===== config.mk =====
export PLATFORM = asap7
export DESIGN_NAME = gpio_apb_ctrl_flat
export DESIGN_NICKNAME = d
export VERILOG_FILES = /design/src/rtl/gpio_apb_ctrl_if.sv /design/src/rtl/gpio_apb_ctrl.sv /design/src/flat_wrapper.sv
export SDC_FILE = /design/constraint.sdc
export NUM_CORES = 1
export LEC_CHECK = 0
export BUFFER_PORTS_ARGS = -buffer_cell BUFx3_ASAP7_75t_R
export CAP_MARGIN = 20
export CORE_MARGIN = 1
export CORE_UTILIZATION = 49
export CORNER = WC
export CTS_CLUSTER_DIAMETER = 30
export DETAILED_ROUTE_END_ITERATION = 8
export GPL_TIMING_DRIVEN = 0
export PLACE_DENSITY = 0.81
export REMOVE_ABC_BUFFERS = 1
export SYNTH_ARGS = -nofsm -noshare
export SYNTH_HDL_FRONTEND = slang
export SYNTH_SLANG_ARGS = --single-unit

===== constraint.sdc =====
# times in ps, capacitances in fF
create_clock -name FAB_CCC_GL0 -period 303 [get_ports FAB_CCC_GL0]
set_input_delay 30.3 -clock FAB_CCC_GL0 [delete_from_list [all_inputs] [get_ports FAB_CCC_GL0]]
set_output_delay 30.3 -clock FAB_CCC_GL0 [all_outputs]
set_load 5 [all_outputs]

===== src/rtl/gpio_apb_ctrl_if.sv =====
// APB3 bus bundle between a fabric master and the gpio_apb_ctrl slave.
// An access commits when PSEL & PENABLE are high; PREADY is always 1, so every access phase lasts exactly one clock.
interface gpio_apb_ctrl_if;
   logic        PSEL;
   logic        PENABLE;
   logic        PWRITE;
   logic [4:0]  PADDR;
   logic [31:0] PWDATA;
   logic [31:0] PRDATA;
   logic        PREADY;
   logic        PSLVERR;

   modport master (output PSEL, PENABLE, PWRITE, PADDR, PWDATA,
                   input  PRDATA, PREADY, PSLVERR);
   modport slave  (input  PSEL, PENABLE, PWRITE, PADDR, PWDATA,
                   output PRDATA, PREADY, PSLVERR);
endinterface


===== src/rtl/gpio_apb_ctrl.sv =====
// APB3 GPIO bank: registered outputs/enables, synchronised inputs, edge interrupts.
// Define GPIO_DEBOUNCE_EN to add the shared prescaler and the 3-sample input filter.
module gpio_apb_ctrl #(
   parameter int unsigned     NUM_GPIO   = 8,
   parameter int unsigned     DB_W       = 16,
   parameter logic [DB_W-1:0] DB_DEFAULT = 16'd999
) (
   input  logic                FAB_CCC_GL0,
   input  logic                FAB_RESET,
   gpio_apb_ctrl_if.slave      apb,
   input  logic [NUM_GPIO-1:0] GPIO_IN,
   output logic [NUM_GPIO-1:0] GPIO_OUT,
   output logic [NUM_GPIO-1:0] GPIO_OE,
   output logic                GPIO_IRQ
);
   typedef logic [NUM_GPIO-1:0] vec_t;

   vec_t            out_r, oe_r, irq_en_r, irq_stat_r, pol_r;
   vec_t            sync1, sync2, stable;
   logic [1:0]      sync_vld;
   logic            armed;
   logic            access, wr;
   logic [2:0]      idx;
   vec_t            wdata, w1c, stable_next, edge_set;
   logic            stable_upd;
   logic [DB_W-1:0] db_rd;
   logic [31:0]     rdata;
   logic            slverr;
   logic            unused_bits;

   assign access      = apb.PSEL & apb.PENABLE;
   assign wr          = access & apb.PWRITE;
   assign idx         = apb.PADDR[4:2];
   assign wdata       = apb.PWDATA[NUM_GPIO-1:0];
   assign w1c         = (wr && idx == 3'd4) ? wdata : '0;
   assign unused_bits = ^{apb.PADDR[1:0], apb.PWDATA};

`ifdef GPIO_DEBOUNCE_EN
   logic [DB_W-1:0] db_r, db_cnt;
   logic [1:0]      hist_fill;
   vec_t            hist0, hist1, agree;
   logic            cnt_wrap, sample;

   assign cnt_wrap    = (db_cnt == db_r);
   assign sample      = cnt_wrap & sync_vld[1];
   assign agree       = ~(sync2 ^ hist0) & ~(sync2 ^ hist1);
   assign stable_next = (stable & ~agree) | (sync2 & agree);
   // Only judge the filter once its history holds two real samples.
   assign stable_upd  = sample & hist_fill[1];
   assign db_rd       = db_r;

   always_ff @(posedge FAB_CCC_GL0) begin
      if (FAB_RESET) begin
         db_r      <= DB_DEFAULT;
         db_cnt    <= '0;
         hist0     <= '0;
         hist1     <= '0;
         hist_fill <= '0;
      end else begin
         if (wr && idx == 3'd6) begin
            db_r   <= apb.PWDATA[DB_W-1:0];
            db_cnt <= '0;
         end else if (cnt_wrap) begin
            db_cnt <= '0;
         end else begin
            db_cnt <= db_cnt + 1'b1;
         end
         if (sample) begin
            hist0     <= sync2;
            hist1     <= hist0;
            hist_fill <= {hist_fill[0], 1'b1};
         end
      end
   end
`else
   localparam logic [DB_W-1:0] DB_NONE = DB_DEFAULT ^ DB_DEFAULT;

   assign stable_next = sync2;
   assign stable_upd  = sync_vld[1];
   assign db_rd       = DB_NONE;
`endif

   // The first update after reset only loads stable, so a pad already high never looks like an edge.
   assign edge_set = (armed && stable_upd)
                     ? ((stable_next & ~stable & pol_r) | (~stable_next & stable & ~pol_r))
                     : '0;

   always_ff @(posedge FAB_CCC_GL0) begin
      if (FAB_RESET) begin
         out_r      <= '0;
         oe_r       <= '0;
         irq_en_r   <= '0;
         irq_stat_r <= '0;
         pol_r      <= '1;
         sync1      <= '0;
         sync2      <= '0;
         sync_vld   <= '0;
         stable     <= '0;
         armed      <= 1'b0;
      end else begin
         sync1    <= GPIO_IN;
         sync2    <= sync1;
         sync_vld <= {sync_vld[0], 1'b1};
         if (stable_upd) begin
            stable <= stable_next;
            armed  <= 1'b1;
         end
         // A hardware set on the same edge as a W1C keeps the bit set.
         irq_stat_r <= edge_set | (irq_stat_r & ~w1c);
         if (wr) begin
            case (idx)
               3'd0:    out_r    <= wdata;
               3'd1:    oe_r     <= wdata;
               3'd3:    irq_en_r <= wdata;
               3'd5:    pol_r    <= wdata;
               default: ;
            endcase
         end
      end
   end

   always_comb begin
      rdata  = '0;
      slverr = 1'b0;
      if (access) begin
         case (idx)
            3'd0:    rdata[NUM_GPIO-1:0] = out_r;
            3'd1:    rdata[NUM_GPIO-1:0] = oe_r;
            3'd2:    rdata[NUM_GPIO-1:0] = stable;
            3'd3:    rdata[NUM_GPIO-1:0] = irq_en_r;
            3'd4:    rdata[NUM_GPIO-1:0] = irq_stat_r;
            3'd5:    rdata[NUM_GPIO-1:0] = pol_r;
            3'd6:    rdata[DB_W-1:0]     = db_rd;
            default: slverr = 1'b1;
         endcase
      end
   end

   assign apb.PRDATA  = rdata;
   assign apb.PSLVERR = slverr;
   assign apb.PREADY  = 1'b1;
   assign GPIO_OUT    = out_r;
   assign GPIO_OE     = oe_r;
   assign GPIO_IRQ    = |(irq_stat_r & irq_en_r);
endmodule

===== src/flat_wrapper.sv =====
// flat-port wrapper written by rule: the top's interface ports become plain ports
module gpio_apb_ctrl_flat 
#(
   parameter int unsigned     NUM_GPIO   = 8,
   parameter int unsigned     DB_W       = 16,
   parameter logic [DB_W-1:0] DB_DEFAULT = 16'd999
)
  (FAB_CCC_GL0, FAB_RESET, GPIO_IN, GPIO_OUT, GPIO_OE, GPIO_IRQ, apb_PSEL, apb_PENABLE, apb_PWRITE, apb_PADDR, apb_PWDATA, apb_PRDATA, apb_PREADY, apb_PSLVERR);
  gpio_apb_ctrl_if apb_i ();
  input  logic FAB_CCC_GL0;
  input  logic FAB_RESET;
  input  logic [NUM_GPIO-1:0] GPIO_IN;
  output logic [NUM_GPIO-1:0] GPIO_OUT;
  output logic [NUM_GPIO-1:0] GPIO_OE;
  output logic GPIO_IRQ;
  input wire logic [$bits(apb_i.PSEL)-1:0] apb_PSEL;
  input wire logic [$bits(apb_i.PENABLE)-1:0] apb_PENABLE;
  input wire logic [$bits(apb_i.PWRITE)-1:0] apb_PWRITE;
  input wire logic [$bits(apb_i.PADDR)-1:0] apb_PADDR;
  input wire logic [$bits(apb_i.PWDATA)-1:0] apb_PWDATA;
  output wire logic [$bits(apb_i.PRDATA)-1:0] apb_PRDATA;
  output wire logic [$bits(apb_i.PREADY)-1:0] apb_PREADY;
  output wire logic [$bits(apb_i.PSLVERR)-1:0] apb_PSLVERR;
  assign apb_i.PSEL = apb_PSEL;
  assign apb_i.PENABLE = apb_PENABLE;
  assign apb_i.PWRITE = apb_PWRITE;
  assign apb_i.PADDR = apb_PADDR;
  assign apb_i.PWDATA = apb_PWDATA;
  assign apb_PRDATA = apb_i.PRDATA;
  assign apb_PREADY = apb_i.PREADY;
  assign apb_PSLVERR = apb_i.PSLVERR;
  gpio_apb_ctrl #(.NUM_GPIO(NUM_GPIO), .DB_W(DB_W), .DB_DEFAULT(DB_DEFAULT)) u_core (.FAB_CCC_GL0(FAB_CCC_GL0), .FAB_RESET(FAB_RESET), .apb(apb_i), .GPIO_IN(GPIO_IN), .GPIO_OUT(GPIO_OUT), .GPIO_OE(GPIO_OE), .GPIO_IRQ(GPIO_IRQ));
endmodule

===== asap7_excerpts/config.mk =====
# Some lines of asap7/config.mk
# The design's config.mk overrides what is set with ?=.
export DONT_USE_CELLS          = *x1p*_ASAP7* *xp*_ASAP7*
export DONT_USE_CELLS          += SDF* ICG*
export MIN_ROUTING_LAYER       ?= M2
export MIN_CLK_ROUTING_LAYER   ?= M4
export MAX_ROUTING_LAYER       ?= M7

===== asap7_excerpts/tech.lef =====
# Some lines of asap7/lef/asap7_tech_1x_201209.lef
LAYER M2
  TYPE ROUTING ;
  DIRECTION HORIZONTAL ;
  WIDTH 0.018 ;
  PITCH 0.045 0.036 ;
END M2
LAYER M3
  TYPE ROUTING ;
  DIRECTION VERTICAL ;
  PITCH 0.036 ;
  WIDTH 0.018 ;
END M3
LAYER M4
  TYPE ROUTING ;
  DIRECTION HORIZONTAL ;
  PITCH 0.048 ;
  WIDTH 0.024 ;
END M4
LAYER M5
  TYPE ROUTING ;
  DIRECTION VERTICAL ;
  PITCH 0.048 ;
  WIDTH 0.024 ;
END M5
LAYER M6
  TYPE ROUTING ;
  DIRECTION HORIZONTAL ;
  PITCH 0.064 ;
  WIDTH 0.032 ;
END M6
LAYER M7
  TYPE ROUTING ;
  DIRECTION VERTICAL ;
  PITCH 0.064 ;
  WIDTH 0.032 ;
  TYPE ROUTING ;
  DIRECTION VERTICAL ;
END M7
# Some lines of asap7/lef/asap7sc7p5t_28_R_1x_220121a.lef
SITE asap7sc7p5t
  CLASS CORE ;
  SIZE 0.054 BY 0.270 ;
END asap7sc7p5t

===== asap7_excerpts/setRC.tcl =====
# Some lines of asap7/setRC.tcl
# Resistance in kohm and capacitance in fF, per um of wire. Final timing uses extracted values instead.
set_layer_rc -layer M2 -resistance 4.62311E-02 -capacitance 1.84542E-01
set_layer_rc -layer M3 -resistance 3.63251E-02 -capacitance 1.53955E-01
set_layer_rc -layer M4 -resistance 2.03083E-02 -capacitance 1.89434E-01
set_layer_rc -layer M5 -resistance 1.93005E-02 -capacitance 1.71593E-01
set_layer_rc -layer M6 -resistance 1.18619E-02 -capacitance 1.76146E-01
set_layer_rc -layer M7 -resistance 1.25311E-02 -capacitance 1.47030E-01
set_wire_rc -signal -resistance 3.23151E-02 -capacitance 1.73323E-01
set_wire_rc -clock -resistance 5.13971E-02 -capacitance 1.44549E-01

===== asap7_excerpts/cells.lib =====
/* An excerpt, not the whole library; the values are those that the flow read. Cells: for some kinds
   of gate, the type with the most instances after synthesis of run 1. Some cells of the worst setup
   path after synthesis of run 1 are included. Some of that path's arcs have their delay table, with
   only the index points near the path's slews and loads. Of an arc's conditions, only those that
   set its delay on the path are kept. The other tables are samples, cut to their first index
   points. Units and nominal conditions, the same in each file, are given once. Other cells,
   attributes and tables are omitted. */
/* asap7/lib/NLDM/asap7sc7p5t_INVBUF_RVT_SS_nldm_220122.lib.gz */
library (asap7sc7p5t_INVBUF_RVT_SS_nldm_211120) {
  delay_model : table_lookup;
  capacitive_load_unit (1,ff);
  leakage_power_unit : "1pW";
  time_unit : "1ps";
  voltage_unit : "1V";
  input_threshold_pct_fall : 50;
  input_threshold_pct_rise : 50;
  nom_temperature : 100;
  nom_voltage : 0.63;
  output_threshold_pct_fall : 50;
  output_threshold_pct_rise : 50;
  slew_lower_threshold_pct_fall : 10;
  slew_lower_threshold_pct_rise : 10;
  slew_upper_threshold_pct_fall : 90;
  slew_upper_threshold_pct_rise : 90;
  operating_conditions (PVT_0P63V_100C) {
    process : 1;
    temperature : 100;
    voltage : 0.63;
  }
  lu_table_template (delay_template_7x7_x1) {
    variable_1 : input_net_transition;
    variable_2 : total_output_net_capacitance;
  }
  cell (BUFx2_ASAP7_75t_R) {
    area : 0.0729;
    leakage_power () {
      value : 1885.9;
    }
    pin (Y) {
      direction : output;
      function : "A";
    }
    pin (A) {
      direction : input;
      capacitance : 0.5065;
    }
  }
  cell (INVx1_ASAP7_75t_R) {
    area : 0.04374;
    leakage_power () {
      value : 707.158;
    }
    pin (Y) {
      direction : output;
      function : "!A";
      timing () {
        related_pin : "A";
        timing_sense : negative_unate;
        timing_type : combinational;
        cell_fall (delay_template_7x7_x1) {
          index_1 ("20, 40");
          index_2 ("2.88, 5.76");
          values ( \
            "24.2587, 38.2193", \
            "31.9242, 45.8725" \
          );
        }
      }
    }
    pin (A) {
      direction : input;
      capacitance : 0.578766;
    }
  }
}
/* asap7/lib/NLDM/asap7sc7p5t_OA_RVT_SS_nldm_211120.lib.gz */
library (asap7sc7p5t_OA_RVT_SS_nldm_211120) {
  lu_table_template (delay_template_7x7_x1) {
    variable_1 : input_net_transition;
    variable_2 : total_output_net_capacitance;
  }
  cell (OA211x2_ASAP7_75t_R) {
    area : 0.11664;
    pin (Y) {
      direction : output;
      function : "(A1 * B * C) + (A2 * B * C)";
      timing () {
        related_pin : "B";
        timing_sense : positive_unate;
        timing_type : combinational;
        when : "(A1 * A2 * C)";
        cell_fall (delay_template_7x7_x1) {
          index_1 ("10, 20");
          index_2 ("1.44, 2.88, 5.76");
          values ( \
            "54.3689, 60.5942, 70.3764", \
            "57.5715, 63.7942, 73.5612" \
          );
        }
      }
    }
    pin (A1) {
      direction : input;
      capacitance : 0.452518;
    }
    pin (A2) {
      direction : input;
      capacitance : 0.481403;
    }
    pin (B) {
      direction : input;
      capacitance : 0.364942;
    }
    pin (C) {
      direction : input;
      capacitance : 0.375156;
    }
  }
}
/* asap7/lib/NLDM/asap7sc7p5t_SEQ_RVT_SS_nldm_220123.lib */
library (asap7sc7p5t_SEQ_RVT_SS_nldm_220123) {
  lu_table_template (delay_template_7x7) {
    variable_1 : input_net_transition;
    variable_2 : total_output_net_capacitance;
  }
  power_lut_template (passive_power_template_7x1) {
    variable_1 : input_transition_time;
  }
  cell (DFFHQNx1_ASAP7_75t_R) {
    area : 0.2916;
    leakage_power () {
      value : 3148.24;
    }
    pin (QN) {
      direction : output;
      function : "IQN";
      timing () {
        related_pin : "CLK";
        timing_sense : non_unate;
        timing_type : rising_edge;
        cell_rise (delay_template_7x7) {
          index_1 ("5, 10");
          index_2 ("0.72, 1.44, 2.88");
          values ( \
            "68.8935, 76.5347, 89.0468", \
            "70.7005, 78.3365, 90.8545" \
          );
        }
      }
    }
    pin (CLK) {
      direction : input;
      capacitance : 0.446638;
      internal_power () {
        when : "(!D * !QN)";
        fall_power (passive_power_template_7x1) {
          index_1 ("5, 10");
          values ( \
            "0.451302, 0.449199" \
          );
        }
      }
    }
    pin (D) {
      direction : input;
      capacitance : 0.524726;
    }
    ff (IQN,IQNN) {
      clocked_on : "CLK";
      next_state : "!D";
    }
  }
}
/* asap7/lib/NLDM/asap7sc7p5t_SIMPLE_RVT_SS_nldm_211120.lib.gz */
library (asap7sc7p5t_SIMPLE_RVT_SS_nldm_211120) {
  lu_table_template (delay_template_7x7_x1) {
    variable_1 : input_net_transition;
    variable_2 : total_output_net_capacitance;
  }
  cell (NAND2x1_ASAP7_75t_R) {
    area : 0.08748;
    leakage_power () {
      value : 1019.9;
    }
    pin (Y) {
      direction : output;
      function : "(!A) + (!B)";
    }
    pin (A) {
      direction : input;
      capacitance : 0.924899;
    }
    pin (B) {
      direction : input;
      capacitance : 0.924444;
    }
  }
  cell (OR3x1_ASAP7_75t_R) {
    area : 0.08748;
    pin (Y) {
      direction : output;
      function : "(A) + (B) + (C)";
      timing () {
        related_pin : "B";
        timing_sense : positive_unate;
        timing_type : combinational;
        cell_fall (delay_template_7x7_x1) {
          index_1 ("5, 10, 20");
          index_2 ("0.72, 1.44");
          values ( \
            "42.4077, 47.9222", \
            "43.5176, 49.032", \
            "45.6194, 51.1394" \
          );
        }
      }
    }
    pin (A) {
      direction : input;
      capacitance : 0.549179;
    }
    pin (B) {
      direction : input;
      capacitance : 0.510903;
    }
    pin (C) {
      direction : input;
      capacitance : 0.511424;
    }
  }
}

======== Word-level counts from Yosys, hierarchy flattened ========
Cells that the tools add are included.
operators by class
  muxes and demuxes ....................... 7
  bitwise logic cells ..................... 14
  equal/unequal tests ..................... 6
  reductions and logical operators ........ 9
operator list
  cell                                            number
  bitwise AND 8 bit                               6
  one-hot mux 8 bit (6 select lines)              1
  NOT 8 bit                                       4
  2-to-1 mux 8 bit                                3
  bitwise OR 8 bit                                2
  == test 3 bit (second input constant)           3
  AND reduction 2 bit                             4
  OR reduction 8 bit                              1
  OR reduction 7 bit                              1
  == test 3 x 2 -> 1 bit (second input constant)  2
  == test 3 x 1 -> 1 bit (second input constant)  1
  zero test 3 bit                                 1
  2-to-1 mux 1 bit                                3
  bitwise AND 1 bit                               2
  logical AND 1 bit                               2
word-level totals
  output and inout port bits .............. 51
  register bits after elaboration ......... 67
  input port bits ......................... 50

======== Longest topological paths before layout ========
Gate-level depths: netlist of run 1.
  depth after elaboration ................. 7
  gate-level depth with buffers ........... 7
  mapped depth without buffers ............ 4

======== Least setup slack after synthesis of run 1 ========
OpenSTA, ideal clock, no wires.
  kind .................................... flip-flop to output port
  start point ............................. register u_core.out_r[1] (netlist: u_core.GPIO_OUT[1])
  end point ............................... output port apb_PRDATA[1]
  data arrival time ....................... 315.1 ps
  buffers on the path ..................... 1
  stages on the path, launching flop included .. 6
  required time ........................... 272.7 ps
  path slack .............................. -42.4 ps
  path through ............................ DFFHQNx1 -> INVx1 -> OA211x2 -> OR3x1 -> OA211x2 -> BUFx2
between the ends
  longest elaborated chain between the ends .. 2
ends and longest elaborated chain
  element                             line                  text
  start: declaration                  gpio_apb_ctrl.sv:18   vec_t out_r, oe_r, irq_en_r, irq_stat_r, pol_r;
  start signal: assignment            gpio_apb_ctrl.sv:112  3'd0: out_r <= wdata;
  one-hot mux 8 bit (6 select lines)  gpio_apb_ctrl.sv:126  case (idx)
  2-to-1 mux 8 bit                    gpio_apb_ctrl.sv:125  if (access) begin
  end: declaration                    flat_wrapper.sv:21    output wire logic [$bits(apb_i.PRDATA)-1:0] apb_PRDATA;
Every way passes these cells.

======== Final worst setup path of run 1 ========
  start point ............................. register u_core.irq_en_r[1]
  end point ............................... output port apb_PRDATA[1]
between the ends
  longest elaborated chain between the ends .. 2
ends and longest elaborated chain
  element                             line                  text
  start: declaration                  gpio_apb_ctrl.sv:18
  start signal: assignment            gpio_apb_ctrl.sv:114  3'd3: irq_en_r <= wdata;
  one-hot mux 8 bit (6 select lines)  gpio_apb_ctrl.sv:126
  2-to-1 mux 8 bit                    gpio_apb_ctrl.sv:125
Every way passes these cells.

======== The excerpt's cells in the synthesized netlist of run 1 ========
cells by type
  library cell      number  area of all instances (um^2)
  DFFHQNx1          67      19.537
  BUFx2             67      4.884
  NAND2x1           53      4.636
  INVx1             46      2.012
  OA211x2           45      5.249
  OR3x1             13      1.137
  other types (24)  155     15.513
  total             446     52.969

======== Worst setup path after synthesis of run 1, arc by arc ========
OpenSTA, ideal clock, no wires.
start of the path
  kind .................................... flip-flop to output port
  launch clock arrival .................... 0.0 ps
arc by arc
  library cell  timing arc  transitions   input transition (ps)  fanout  load (fF)  arc delay (ps)
  DFFHQNx1      CLK -> QN   rise -> rise  0.0                    2       1.50       75.3
  INVx1         A -> Y      rise -> fall  39.9                   2       5.45       44.4
  OA211x2       A1 -> Y     fall -> fall  59.1                   1       0.51       57.3
  OR3x1         B -> Y      fall -> fall  19.7                   1       0.36       42.8
  OA211x2       B -> Y      fall -> fall  15.3                   1       0.51       52.0
  BUFx2         A -> Y      fall -> fall  19.7                   1       5.00       43.3
at the end point
  data arrival time ....................... 315.1 ps
  required time ........................... 272.7 ps
  path slack .............................. -42.4 ps

==> impl_metrics.yaml, run 1 <==
logic_synthesis:
  yosysSeqAreaShare: 0.3688
  synth_cell_types: 30
  synth-main-ff-cell: "DFFHQNx1"
  netlist_area_um2: 52.97
  synth_seq_cells: 67
  async_reset_ff_frac: 0
  postSynthAreaPerCell_um2: 0.1188
  ys.warnings.count: 1
  syn_inst: 446
floorplan:
  coreArea_um2: 106.4
  start_util: 0.4979
  fp.dieW_um: 12.40
  io-pin-count: 101
  rows: 38
  die-area_um2: 153.7
  die_y_um: 12.40
cells_and_area:
  multi_input_area_um2: 23.62
  ff_latch_area_um2: 19.55
  drive_above_1_share: 0.4457
  layout.nets: 561
  final_cell_mix: "BUFx2 (74), DFFHQNx1 (66), NAND2x1 (53), BUFx3 (50), OA211x2 (45)"
  final_area_um2: 61.56
  fin_util: 0.5787
  n_antenna_cell: 0
  syn2layout_area_growth_pct: 16.21
  layout_commonest_cell: "BUFx2"
  num-fill-cells: 553
  stdcell_count: 592
worst_setup_path:
  startpoint: "u_core.irq_en_r[1]"
  rrSetupSlack_ps: 16
  slowest_stage: "DFFHQNx1"
  critPathKind: "reg -> out"
  reg2reg_from: "u_core.stable[3]"
  worstPathMaxFanout: 2
  cp_common_cell: "OA211x2"
  crit_path_end_kind: "output pin"
  critPathLaunchType: "flip-flop"
  rr_endpoint: "u_core.irq_stat_r[3]"
  worstPathRequired_ps: 273
  cp_slowest_stage_delay_ps: 95
  reg2regPathDepth: 6
  worstPathCellList: "NAND2x1 > OA211x2 > OR3x1 > OA211x2 > BUFx6f"
  arrival_ps: 405
pwr:
  power.total_uw: 452.1
  power_frac_seq: 0.475
  leakage_nw: 855.7
  p_sw_frac: 0.2569
  pwr-share-clk: 0.379
  peakVddDrop_mv: 3.983
  combPwrFrac: 0.146
  internal_power_uw: 335.1
  switchingPower_uw: 116.2
  powerDensity_mw_per_mm2: 7345
sta:
  finalWorstSetupSlack_ps: -132.4
  finalCritPeriodShare: 1.437
  slew_headroom: 0.5710
  tightest_slew_ps: 137.3
  holdWs_ps: 3.238
  max_freq_mhz: 2297
  drv_slew: 0
  hold_viol: 0
  setup_viol: 17
  finalCriticalPeriod_ps: 435.4
  rsz0062_at_grt: "yes"
  skew_ps: 9.344
cts:
  cts_max_path_buffers: 2
  htree_levels: 3
  clk_pin_slew_worst_paths_ps: 55
  clock-root-buffer: "BUFx2"
  clock_sinks: 67
  insertion_delay_ps: 97
  cts-buffers-inserted: 9
  cts_tree: "built"
routing:
  post_drt_wl_per_cell_um: 1.819
  drc: 0
  ant_nets: 0
  wl_m2_um: 382
  m3_length_um: 527
  dr.pass1.iters: 4
  drt_wl_total_um: 1077
  first_iter_violations: 101
  viasPerCell: 6.573
  m4WireLength_um: 128
  via_count: 3891
min_path:
  hold_path_startpoint: "apb_PWDATA[2]"
  hold_depth: 4
  hold_class: "in -> reg"
  holdPathEnd: "u_core.irq_stat_r[2]"
run:
  drv_cap: 0
status:
  status: "complete, but fails checks"
  violations: "setup timing"
placed_design:
  post_dp_cell_area_um2: 53.01
  place_hpwl_um: 675.2
  routabilityCongestion: 0.5592
  io_buffers: 49
  dp_cells: 501
global_routing:
  overflow: 0
  grt_use_total: 0.08430
  grt_pass1_vias: 3672
  grt_pass1_wl_um: 1662
  grt_max_degree: 34
==> synth_stat cells, drive strengths merged (5+ instances only) <==
cell type	instances	area, um^2
DFFHQN	67	19.54
AO32	9	1.050
OR4	15	1.531
AO21	30	2.654
NOR2	19	1.662
AND2	11	0.9623
OA211	45	5.249
BUF	94	7.742
AND3	11	0.9623
NAND2	54	4.782
OR2	12	1.225
INV	46	2.012
AOI21	5	0.5832
OR3	13	1.137
==> power by group through the flow <==
stage	registers [mW]	logic (mW)	clock network [mW]
final	0.215	0.0661	0.171
after global routing	0.215	0.0688	0.180
after CTS	0.215	0.0623	0.170
after detailed placement	0.225	0.0532	0
after global placement	0.225	0.0520	0
after floorplan	0.224	0.0342	0
==> per-stage QoR <==
stage | setup WS, ps | setup TNS, ps
2_1_floorplan | -17.00 | -259.7
3_3_place_gp | -177.7 | -8405
3_5_place_dp | -184.5 | -5838
4_1_cts | -128.5 | -1059
5_1_grt | -146.8 | -1318
6_report | -132.4 | -1156
==> routing by layer <==
metal / track usage / part of all wire / vias to the layer above
M3: 0.1700 / 0.49 / 252
M6: 0 / 0 / 0
M7: 0 / 0 / -
M4: 0.02842 / 0.12 / 52
M2: 0.1842 / 0.35 / 2053
M5: 0.03048 / 0.036 / 0
M1: - / - / 1534
==> state kept, by name, summed over array words and instances, names as in the netlist <==
register / cells
u_core.sync1: 8
u_core.irq_stat_r: 8
u_core.GPIO_OUT: 8
u_core.irq_en_r: 8
u_core.stable: 8
u_core.armed: 1
u_core.stable_next: 8
u_core.GPIO_OE: 8
u_core.sync_vld: 2
u_core.pol_r: 8
==> worst max-delay path, delay by kind of cell, from the launching register on <==
family	cells	cell delay (ps)
AOI/OAI and AO/OA	2	118
and+or+nand+nor	2	63
buffers and inverters	1	33
DFF	1	95
==> how the worst max path moves through the flow <==
stage | end | slack [ps] | depth (start not counted)
floorplan | u_core.irq_en_r[0] | -17 | 4
global placement | u_core.irq_en_r[2] | -178 | 5
detailed placement | u_core.irq_en_r[2] | -185 | 5
CTS | apb_PRDATA[4] | -128 | 5
global route | apb_PRDATA[4] | -147 | 5
finish | apb_PRDATA[1] | -132 | 5
==> kinds of logic after synthesis <==
kind of cell    synth area share
simple gates              0.2466
buf+inv                   0.1841
other cells             0.001652
compound gates            0.1987
flops                     0.3688
==> repair_timing <==
| action | in CTS | in global routing |
|---|---|---|
| setup buffers | 25 | 12 |
| resized for setup | 27 | 14 |
| pin swaps | 10 | 7 |
| hold buffers | 26 | 15 |
| endpoints found under the hold margin | 58 | 22 |
| endpoints found under the setup margin | 47 | 29 |
==> layout make-up <==
cell class / count / area share
repair buffers: 125 / 0.1760
flip-flops and latches: 67 / 0.3176
well taps: 76 / 0.03600
clock inverters: 1 / 0.001184
inverters: 46 / 0.03529
clock buffers: 15 / 0.03245
tie cells: 25 / 0.01776
multi-input cells: 237 / 0.3837
Power figures use the tool's default switching activity.
==> inputs of run 2 (changes only) <==
- CORE_UTILIZATION: 49 -> 57
- PLACE_DENSITY: 0.81 -> 0.88
- clock period: 303 -> 510 ps (I/O delays scaled with it)
==> run 2 against run 1 <==
Against the previous run: the run now ends clean; via count down 5.9%; register-to-register slack gained 100 ps; critical path depth increased by 1; die area is 12% lower; non-clock buffer count fell by 50; clock-buffer cell count is 2 lower; largest power group unchanged.
==> impl_metrics.yaml, run 2 (synthesis results as in run 1) <==
status:
  status: "completed"
pwr:
  power_frac_seq: 0.542
  combPwrFrac: 0.146
  powerDensity_mw_per_mm2: 4230
  p_sw_frac: 0.2821
  switchingPower_uw: 66.91
  peakVddDrop_mv: 1.603
  pwr-share-clk: 0.313
  internal_power_uw: 169.5
  leakage_nw: 722.7
run:
  drv_cap: 0
floorplan:
  die_y_um: 11.64
  coreArea_um2: 90.83
  die-area_um2: 135.5
  io-pin-count: 101
  fp.dieW_um: 11.64
  rows: 35
  start_util: 0.5831
worst_setup_path:
  worstPathMaxFanout: 31
  critPathKind: "in -> out"
  cp_common_cell: "BUFx3"
  worstPathRequired_ps: 459
  worstPathCellList: "BUFx3 > INVx1 > OR4x1 > OA211x2 > AOI21x1 > BUFx3"
  slowest_stage: "INVx1"
  arrival_ps: 425
  critPathLaunchType: "input pin"
  cp_slowest_stage_delay_ps: 108
  reg2regPathDepth: 2
  crit_path_end_kind: "output pin"
placed_design:
  post_dp_cell_area_um2: 52.81
  place_hpwl_um: 674.5
  io_buffers: 49
  routabilityCongestion: 0.5464
sta:
  slew_headroom: 0.1552
  finalCritPeriodShare: 0.9330
  rsz0062_at_grt: "no"
  finalSetupTns_ps: 0
  tightest_slew_ps: 270.3
  finalCriticalPeriod_ps: 475.8
  drv_slew: 0
  max_freq_mhz: 2102
  skew_ps: 9.870
  hold_viol: 0
  setup_viol: 0
cells_and_area:
  final_area_um2: 56.07
  syn2layout_area_growth_pct: 5.863
  layout_commonest_cell: "DFFHQNx1"
  layout.nets: 511
  n_antenna_cell: 0
  fin_util: 0.6173
  drive_above_1_share: 0.3648
  final_cell_mix: "DFFHQNx1 (67), NAND2x1 (53), BUFx3 (49), OA211x2 (45), INVx1 (44)"
global_routing:
  overflow: 0
  grt_pass1_vias: 3509
  grt_pass1_wl_um: 1582
  grt_max_degree: 32
  grt_use_total: 0.09021
min_path:
  hold_depth: 3
  hold_class: "in -> reg"
cts:
  cts-buffers-inserted: 9
  htree_levels: 3
  cts_max_path_buffers: 2
  clock_sinks: 67
  clk_pin_slew_worst_paths_ps: 55
  postCtsSetupRepairBufs: 0
  clock-root-buffer: "BUFx2"
  insertion_delay_ps: 97
  cts_tree: "built"
routing:
  dr.pass1.iters: 5
  viasPerCell: 6.834
  via_count: 3663
  drc: 0
  first_iter_violations: 118
  post_drt_wl_per_cell_um: 1.838
  drt_wl_total_um: 985
  ant_nets: 0
==> run 2: cell count changes in the layout (fill, tap and decap cells not counted), moves of 2 or more <==
| cell | before | now |
|---|---|---|
| BUFx24 | 2 | 0 |
| INVx2 | 7 | 2 |
| INVx1 | 37 | 44 |
| BUFx4f | 1 | 3 |
| BUFx2 | 74 | 34 |
| BUFx6f | 11 | 0 |
==> run 2: cell type report <==
type / count / area (um^2)
Clock buffer: 13 / 1.210
Clock inverter: 3 / 0.2187
Fill cell: 502 / 34.76
Inverter: 46 / 2.041
Multi-Input combinational cell: 237 / 23.59
Sequential cell: 67 / 19.54
Tap cell: 70 / 2.041
Tie cell: 25 / 1.094
Timing Repair Buffer: 75 / 6.342
==> run 2: worst max-delay path, delay by kind of cell <==
kind                   cells  cell delay (ps)
buffers and inverters      3              213
AND/OR/NAND/NOR            1               73
AO/OA/AOI/OAI              2               80
==> run 2: path summary, 6_finish.rpt <==
kind / start / endpoint / slack [ps]
setup / recovery: apb_PADDR[3] / apb_PRDATA[3] / 34
hold / removal: FAB_RESET / u_core.stable_next[4] / 23
setup reg to reg: u_core.sync_vld[1] / u_core.irq_stat_r[4] / 119
hold reg to reg: u_core.sync1[3] / u_core.stable_next[3] / 67
==> run 2: power groups by stage <==
stage	clock network, mW	registers [mW]	logic, mW
after floorplan	0	0.133	0.0205
after global placement	0	0.134	0.0310
after detailed placement	0	0.134	0.0317
after CTS	0.0738	0.128	0.0332
after global routing	0.0785	0.129	0.0361
final	0.0741	0.128	0.0346
==> run 2: layer usage <==
metal	wire, um	GRT usage
M2	345	0.1987
M3	459	0.1752
M4	138	0.03577
M5	42	0.03275
M6	0	0
M7	0	0
==> run 2: metrics by stage <==
| stage | total power, mW | cells | setup WS [ps] | hold WS, ps |
|---|---|---|---|---|
| final | 0.2372 | 536 | 34.16 | 22.79 |
| after floorplan | 0.1537 | 375 | 169.3 | 42.32 |
| after detailed placement | 0.1654 | 495 | 5.282 | 72.19 |
| after global placement | 0.1646 | 494 | 5.718 | 71.69 |
| after CTS | 0.2355 | 525 | 5.535 | 0.4613 |
| after global routing | 0.2434 | 536 | 17.15 | 15.94 |
==> run 2: timing repair <==
item	4_1_cts	5_1_grt
endpoints found under the hold margin	9	38
hold buffers	14	11
gates resized for setup	0	1
setup endpoints to repair	0	2
